$ cat src/rtl/dso100_video_pkg.sv
// rtl/dso100_video_pkg.sv - shared Bayer matrix, colour bars and dither offset helper
package dso100_video_pkg;

  // 4x4 ordered-dither thresholds, indexed [row = y[1:0]][column = x[1:0]]
  localparam logic [3:0] BAYER [4][4] = '{
    '{4'd0,  4'd8,  4'd2,  4'd10},
    '{4'd12, 4'd4,  4'd14, 4'd6 },
    '{4'd3,  4'd11, 4'd1,  4'd9 },
    '{4'd15, 4'd7,  4'd13, 4'd5 }
  };

  // Colour bars left to right: white, yellow, cyan, green, magenta, red, blue, black
  localparam logic [23:0] COLOR_BARS [8] = '{
    24'hFFFFFF, 24'hFFFF00, 24'h00FFFF, 24'h00FF00,
    24'hFF00FF, 24'hFF0000, 24'h0000FF, 24'h000000
  };

  // Scale a 4-bit threshold to the weight of the d dropped bits.
  // The result always stays below 2^d, so it never carries past one output LSB.
  function automatic logic [7:0] dither_offset(input logic [3:0] t, input int d);
    logic [7:0] tw;
    tw = {4'b0000, t};
    if (d <= 0)
      return 8'd0;
    else if (d >= 4)
      return tw << (d - 4);
    else
      return tw >> (4 - d);
  endfunction

endpackage

$ cat src/rtl/dso100_channel_dither.sv
// rtl/dso100_channel_dither.sv - one colour channel: add dither offset, clamp, truncate to N bits
module dso100_channel_dither
  import dso100_video_pkg::*;
#(
  parameter int N = 5
) (
  input  logic         CLK,
  input  logic         RST_N,
  input  logic [7:0]   chan,
  input  logic [3:0]   t,
  input  logic         en,
  output logic [N-1:0] q
);

  localparam int D = 8 - N;

  logic [7:0] offset;
  logic [8:0] sum;
  logic [7:0] sat;

  // Offset add at 9 bits so a carry can be clamped instead of wrapping to black
  always_comb begin
    offset = en ? dither_offset(t, D) : 8'd0;
    sum    = {1'b0, chan} + {1'b0, offset};
    sat    = sum[8] ? 8'hFF : sum[7:0];
  end

  // Stage-2 output register keeps the N most significant bits
  always_ff @(posedge CLK or negedge RST_N) begin
    if (!RST_N)
      q <= '0;
    else
      q <= sat[7:D];
  end

endmodule

$ cat src/rtl/dso100_video_formatter_dither.sv
// rtl/dso100_video_formatter_dither.sv - RGB888 to packed panel bus with Bayer dither; DSO100_VF_TEST_PATTERN_EN adds colour bars
module dso100_video_formatter_dither
  import dso100_video_pkg::*;
#(
  parameter int R_BITS = 5,
  parameter int G_BITS = 6,
  parameter int B_BITS = 5,
  parameter bit HS_INV = 1'b0,
  parameter bit VS_INV = 1'b0,
  parameter int CNT_W  = 12
`ifdef DSO100_VF_TEST_PATTERN_EN
  ,
  parameter int BAR_W  = 160
`endif
) (
  input  logic                             CLK,
  input  logic                             RST_N,
  input  logic [31:0]                      VID_DATA,
  input  logic                             VID_DE,
  input  logic                             VID_HSYNC,
  input  logic                             VID_VSYNC,
  input  logic                             DITHER_EN,
`ifdef DSO100_VF_TEST_PATTERN_EN
  input  logic                             TP_SEL,
`endif
  output logic [R_BITS+G_BITS+B_BITS-1:0]  OUT_D,
  output logic                             OUT_DE,
  output logic                             OUT_HS,
  output logic                             OUT_VS
);

  localparam logic [CNT_W-1:0] CNT_MAX = '1;

  logic [CNT_W-1:0] x, y;
  logic             de_prev, vs_prev, dither_q;
  logic             de_fall, vs_rise;
  logic [23:0]      src;
  logic [23:0]      d1;
  logic [3:0]       t1;
  logic             en1, de1, hs1, vs1;
  logic [R_BITS-1:0] r_q;
  logic [G_BITS-1:0] g_q;
  logic [B_BITS-1:0] b_q;
  logic             unused_hi;

  assign unused_hi = ^VID_DATA[31:24];
  assign de_fall   = de_prev & ~VID_DE;
  assign vs_rise   = ~vs_prev & VID_VSYNC;

  // Pixel/line position and the per-frame dither latch; VSYNC clear beats the line increment
  always_ff @(posedge CLK or negedge RST_N) begin
    if (!RST_N) begin
      x        <= '0;
      y        <= '0;
      de_prev  <= 1'b0;
      vs_prev  <= 1'b0;
      dither_q <= 1'b0;
    end else begin
      de_prev <= VID_DE;
      vs_prev <= VID_VSYNC;
      if (VID_DE) begin
        if (x != CNT_MAX) x <= x + 1'b1;
      end else if (de_fall) begin
        x <= '0;
      end
      if (vs_rise)
        y <= '0;
      else if (de_fall && y != CNT_MAX)
        y <= y + 1'b1;
      if (vs_rise) dither_q <= DITHER_EN;
    end
  end

`ifdef DSO100_VF_TEST_PATTERN_EN
  localparam logic [CNT_W-1:0] BAR_W_C = CNT_W'(BAR_W);

  logic             tp_q;
  logic [CNT_W-1:0] bar_q;

  // Test-pattern select is frame-latched together with the dither request
  always_ff @(posedge CLK or negedge RST_N) begin
    if (!RST_N)
      tp_q <= 1'b0;
    else if (vs_rise)
      tp_q <= TP_SEL;
  end

  // Bar index is the column divided by bar width, wrapping every eight bars
  always_comb begin
    bar_q = x / BAR_W_C;
    src   = tp_q ? COLOR_BARS[bar_q[2:0]] : VID_DATA[23:0];
  end
`else
  assign src = VID_DATA[23:0];
`endif

  // Stage 1: capture pixel (zeroed in blanking), threshold and dither enable
  always_ff @(posedge CLK or negedge RST_N) begin
    if (!RST_N) begin
      d1  <= '0;
      t1  <= '0;
      en1 <= 1'b0;
      de1 <= 1'b0;
      hs1 <= HS_INV;
      vs1 <= VS_INV;
    end else begin
      d1  <= VID_DE ? src : 24'd0;
      t1  <= BAYER[y[1:0]][x[1:0]];
      en1 <= dither_q & VID_DE;
      de1 <= VID_DE;
      hs1 <= VID_HSYNC ^ HS_INV;
      vs1 <= VID_VSYNC ^ VS_INV;
    end
  end

  dso100_channel_dither #(.N(R_BITS)) u_red (
    .CLK(CLK), .RST_N(RST_N), .chan(d1[23:16]), .t(t1), .en(en1), .q(r_q)
  );
  dso100_channel_dither #(.N(G_BITS)) u_green (
    .CLK(CLK), .RST_N(RST_N), .chan(d1[15:8]), .t(t1), .en(en1), .q(g_q)
  );
  dso100_channel_dither #(.N(B_BITS)) u_blue (
    .CLK(CLK), .RST_N(RST_N), .chan(d1[7:0]), .t(t1), .en(en1), .q(b_q)
  );

  // Stage 2: control signals registered alongside the channel results
  always_ff @(posedge CLK or negedge RST_N) begin
    if (!RST_N) begin
      OUT_DE <= 1'b0;
      OUT_HS <= HS_INV;
      OUT_VS <= VS_INV;
    end else begin
      OUT_DE <= de1;
      OUT_HS <= hs1;
      OUT_VS <= vs1;
    end
  end

  assign OUT_D = {r_q, g_q, b_q};

endmodule

$ cat config.mk
export PLATFORM = asap7
export DESIGN_NAME = dso100_video_formatter_dither
export DESIGN_NICKNAME = d
export VERILOG_FILES = /design/src/rtl/dso100_video_pkg.sv /design/src/rtl/dso100_channel_dither.sv /design/src/rtl/dso100_video_formatter_dither.sv
export SDC_FILE = /design/constraint.sdc
export NUM_CORES = 1
export LEC_CHECK = 0
export BUFFER_PORTS_ARGS = -buffer_cell BUFx4_ASAP7_75t_R
export CAP_MARGIN = 20
export CORE_UTILIZATION = 40
export CORNER = TC
export CTS_CLUSTER_SIZE = 16
export DETAILED_ROUTE_END_ITERATION = 6
export SLEW_MARGIN = 15
export SYNTH_ARGS = -nofsm -noshare
export SYNTH_HDL_FRONTEND = slang
export SYNTH_SLANG_ARGS = --single-unit
$ cat constraint.sdc
# times in ps, capacitances in fF
create_clock -name CLK -period 310 [get_ports CLK]
set_input_delay 46.5 -clock CLK [delete_from_list [all_inputs] [get_ports CLK]]
set_output_delay 46.5 -clock CLK [all_outputs]
set_load 2 [all_outputs]
Yosys cells after proc, flatten, opt, wreduce, memory -nomap -nowiden

Index checks and enable logic that the tools add are counted.

Word-level logic and storage cells: 53
Input port bits: 38
Bits in registers: 76
Output and inout bits: 19

Equal/unequal tests: 3
Reductions and logical operators: 4
Add/sub/neg operators: 5
Multiplexer cells: 17
Bitwise logic cells: 7
Magnitude comparators: 2

Operators by type and width:

| kind                  | number |
|---|---|
| $mux 12               | 5 |
| $bmux 16 s2           | 1 |
| $mux 16               | 2 |
| $add 12x1->12 const B | 2 |
| $mux 24               | 1 |
| $mux 8                | 3 |
| $ne 12x12->1 const B  | 2 |
| $add 8x8->9           | 2 |
| $add 8x3->9           | 1 |
| $bmux 4 s2            | 1 |
| $mux 4                | 2 |
| $ge 3x3->1 const B    | 2 |
| $not 2->3             | 2 |
| $reduce_bool 2->1     | 2 |
| $and 1x1->1           | 3 |
| $mux 3                | 1 |
| $mux 2                | 1 |
| $ne 2x1->1 const B    | 1 |
| $not 1->1             | 2 |
| $reduce_and 2->1      | 1 |
| $logic_and 1x1->1     | 1 |

Depth between registers and ports, before layout

Word-level depth: 7
Gate-level depth with buffers: 7
Mapped depth without buffers: 5

Hierarchy

From an unflattened synthesis, not the netlist that was laid out.

Cells, all modules: 361
Area, all modules: 54.719 sq um

Modules (own cells, without submodules):

| module                              | cells an instance | times used | sequential area each (sq um) | area an instance (sq um) |
|---|---|---|---|---|
| dso100_video_formatter_dither       | 252               | 1          | 22.745                       | 39.279 |
| dso100_channel_dither at u_blue ... | 34                | 2          | 1.895                        | 4.578 |
| dso100_channel_dither at u_green    | 41                | 1          | 2.274                        | 6.284 |

Worst setup path after synthesis

Ideal clock, no wire load.

Path type: register to register
Start: register y[0]
End: register y[10]
Slack: -9.5 ps
Period minus slack after synthesis: 319.5 ps
Setup time: 20.0 ps
Buffers on the path: 1
Cell stages (with the launch flop): 7
Data arrival time: 299.5 ps
Data required time: 290.0 ps
Cells stage by stage: DFFASRHQNx1 -> OR3x2 -> OR5x1 -> BUFx3 -> OR5x1 -> NAND2x1 -> AND3x2

Longest elaborated chain between the ends: 3
Elaborated cells on any way between the ends: 6
Classes of those cells: add/sub: 1; eq/ne: 1; mux: 2; reduce/logical: 2

Ends and longest elaborated chain:

| what                                                 | line                                                                     | RTL |
|---|---|---|
| start, declared                                      | dso100_video_formatter_dither.sv:34                                      | `logic [CNT_W-1:0] x, y;` |
| start signal, assigned                               | dso100_video_formatter_dither.sv:69                                      | `y <= y + 1'b1;` |
| $add 12x1->12 / $ne 12x12->1 (equally long branches) | dso100_video_formatter_dither.sv:69, dso100_video_formatter_dither.sv:68 |  |
| $mux 12 / $logic_and 1x1->1 (equally long branches)  | dso100_video_formatter_dither.sv:68                                      | `else if (de_fall && y != CNT_MAX)` |
| $mux 12 / $reduce_bool 2->1 (equally long branches)  | -                                                                        |  |

Parallel ways exist; a longest one is shown, timed or not. The select of a mux whose other input is x is not followed.
A chain may end at the register's enable or synchronous reset.

Worst setup path after layout

Start: register y[2]
End: register y[1]

Longest elaborated chain between the ends: 3

Ends and longest elaborated chain:

| what                               | line |
|---|---|
| $ne 12x12->1                       | dso100_video_formatter_dither.sv:68 |
| $logic_and 1x1->1                  | dso100_video_formatter_dither.sv:68 |
| $reduce_bool 2->1 (no source line) | - |

Every way passes these cells.

==> results.sh <==
export IMPL_status="complete, no violations"
export IMPL_synth_area_um2=49.50
export IMPL_antenna_diode_count=0
export IMPL_drc_errors=0
export IMPL_power_density_nw_per_um2=8708
export IMPL_yosysWarnings=1
export IMPL_setup_ws_ps=11.17
export IMPL_finalNetCount=484
export IMPL_synth_distinct_cells=32
export IMPL_p_leak_nw=40.62
export IMPL_nFillCells=619
export IMPL_cts_setup_buffers=0
export IMPL_start_kind="flop"
export IMPL_ios=57
export IMPL_ys_ff_latch=75
export IMPL_pre_cts_slack_ps=12.96
export IMPL_wl_per_cell_um=1.476
export IMPL_hold_violations=0
export IMPL_fin_crit_ps=298.8
export IMPL_drtAntennaViolNets=0
export IMPL_drtPass1Iterations=3
export IMPL_grt_pass1_vias=3056
export IMPL_fmax_mhz=3346
export IMPL_clkLatencyLatePin_ps=64
export IMPL_rsz0062_at_grt="false"
export IMPL_clock_tree_buffer_depth=2
export IMPL_gp_congestion=0.4973
export IMPL_synthToLayoutAreaGrowth_pct=26.33
export IMPL_power_total_mw=0.5446
export IMPL_drt_iter0_markers=62
export IMPL_grt_first_pass_wirelength_um=1352
export IMPL_final_cell_mix="DFFASRHQNx1, TIEHIx1, BUFx4, INVx1, AND2x2"
export IMPL_syn_inst=303
export IMPL_grt_max_degree=76
export IMPL_worstMarginPinSlew_ps=180.0
export IMPL_r2r_cells=6
export IMPL_start_util_pct=41.40
export IMPL_portBuffers=48
export IMPL_hp_class="in2reg"
export IMPL_dieHeight_um=13.12
export IMPL_timing_slew_headroom_pct=43.75
export IMPL_critPathMaxFanout=7
export IMPL_syn_avg_cell_area_um2=0.1634
export IMPL_rows=40
export IMPL_drive_gt1_share_pct=33.70
export IMPL_cts_buffers=9
export IMPL_cts_sinks=75
export IMPL_finalSetupViolations=0
export IMPL_grt_total_usage_pct=5.940
export IMPL_peakVddDrop_mv=3.554
export IMPL_vias=3135
export IMPL_die_w_um=13.12
export IMPL_viasPerCell=5.904
export IMPL_min_path_cells=2
export IMPL_grt_overflow_total=0
export IMPL_htree_levels=3
export IMPL_dp_hpwl_um=580.8
export IMPL_clk_pin_slew_ps=25
export IMPL_final_max_slew_violation_count=0
export IMPL_yosysSeqAreaShare_pct=57.44
export IMPL_finalClockSkew_ps=4.947
export IMPL_period_share_pct=96.40
export IMPL_drv_cap=0
export IMPL_end_kind="flop"
export IMPL_wl_um=784
export IMPL_critical_path_class="reg2reg"
export IMPL_arrival_ps=355
export IMPL_core_um2=119.6
export IMPL_crit_required_ps=366
export IMPL_cts_tree="done"
export IMPL_clock_root_buffer="BUFx4"
export IMPL_dieArea_um2=172.2
routing by layer:
layer | GRT usage [%] | wire, um | vias to the layer above
M1 | - | - | 1231
M2 | 12.82 | 289 | 1726
M3 | 11.70 | 398 | 141
M4 | 1.605 | 50 | 37
M5 | 3.099 | 45 | 0
M6 | 0 | 0 | 0
M7 | 0 | 0 | -
flip-flops by register name (all words and copies together) (netlist names):
name       flops
en1            1
OUT_HS         1
x             12
t1             3
de1            1
y             12
u_green.q      6
dither_q       1
OUT_VS         1
d1            24
hs1            1
OUT_DE         1
vs1            1
u_blue.q       5
u_red.q        5
worst paths after layout:
kind                            startpoint          to  slack [ps]
worst max-delay path                  y[2]        y[1]          11
worst min-delay path             VID_HSYNC         hs1           6
worst max register to register        y[2]        y[1]          11
worst min register to register         hs1      OUT_HS          46
max in group asynchronous            RST_N        y[8]         251
min in group asynchronous            RST_N  u_red.q[1]          10
layout make-up:
class                   count  area [um2]  share of cell area (%)
multi-input cells         177       18.57                   29.70
repair buffers             66       6.444                   10.31
clock buffers              11       1.196                   1.912
clock inverters             5      0.4374                  0.6995
flip-flops and latches     75       28.43                   45.47
tie cells                  75       3.281                   5.246
inverters                  42       1.837                   2.938
well taps                  80       2.333                   3.730
through the flow:
stage | setup TNS (ps) | hold slack, ps | instance area, um2 | cells | utilization [%]
detailed placement | 0 | 47.19 | 60.75 | 513 | 50.82
global placement | 0 | 46.64 | 60.75 | 513 | 50.82
floorplan | -4.916 | 25.34 | 52.74 | 377 | -
CTS | 0 | 3.971 | 62.53 | 531 | 52.30
finish | 0 | 5.911 | 62.53 | 531 | 52.30
global route | 0 | 0.1518 | 62.53 | 531 | 52.30
cell families (layout without fill, tap and decap cells):
family          count (synthesis)  in the layout  share of synthesized area [%]
flops                          75             75                          57.44
other cells                     1             75                        0.08837
compound gates                 59             59                          14.32
simple gates                  110            110                          20.62
xor+xnor                        8              8                          2.592
buf+inv                        50            124                          4.948
cells in the mapped netlist (all sizes together):
library cell	count	area share, %
AND2	31	5.5
AND3	7	1.3
AND4	3	0.62
AO21	7	1.2
AO211	1	0.47
AO22	2	0.53
AO221	1	0.29
AO32	2	0.47
AOI21	7	1.6
AOI211	2	0.71
BUF	8	1.2
DFFASRHQN	75	57
INV	42	3.7
NAND2	14	2.5
NOR2	10	1.8
NOR3	2	0.65
OA21	11	2.3
OA211	7	1.6
OA22	2	0.59
OA221	1	0.47
OA31	1	0.44
OAI21	15	3.5
OR2	6	1.1
OR3	18	3.2
OR4	13	2.7
OR5	6	1.4
TIEHI	1	0.088
XNOR2	6	1.9
XOR2	2	0.65
worst max-delay path, stage by stage, from the launching register on:
cell and delay, ps:
DFFASRHQNx1 64, OR3x2 39, OR5x1 65, OAI21x1 41, BUFx3 35, OAI21x1 11
OA211x2 35
timing repair:
action | in CTS | in global routing
endpoints found under the hold margin | 3 | 0
hold buffers | 2 | 0
endpoints found under the setup margin | 0 | 1
gates resized for setup | 0 | 0
where the power goes:
part           switching [mW]  internal, mW
clock                   0.103        0.0767
combinational          0.0564        0.0660
sequential             0.0173         0.225
total                   0.177         0.367
Note: power is estimated with default switching activity, not from simulation.
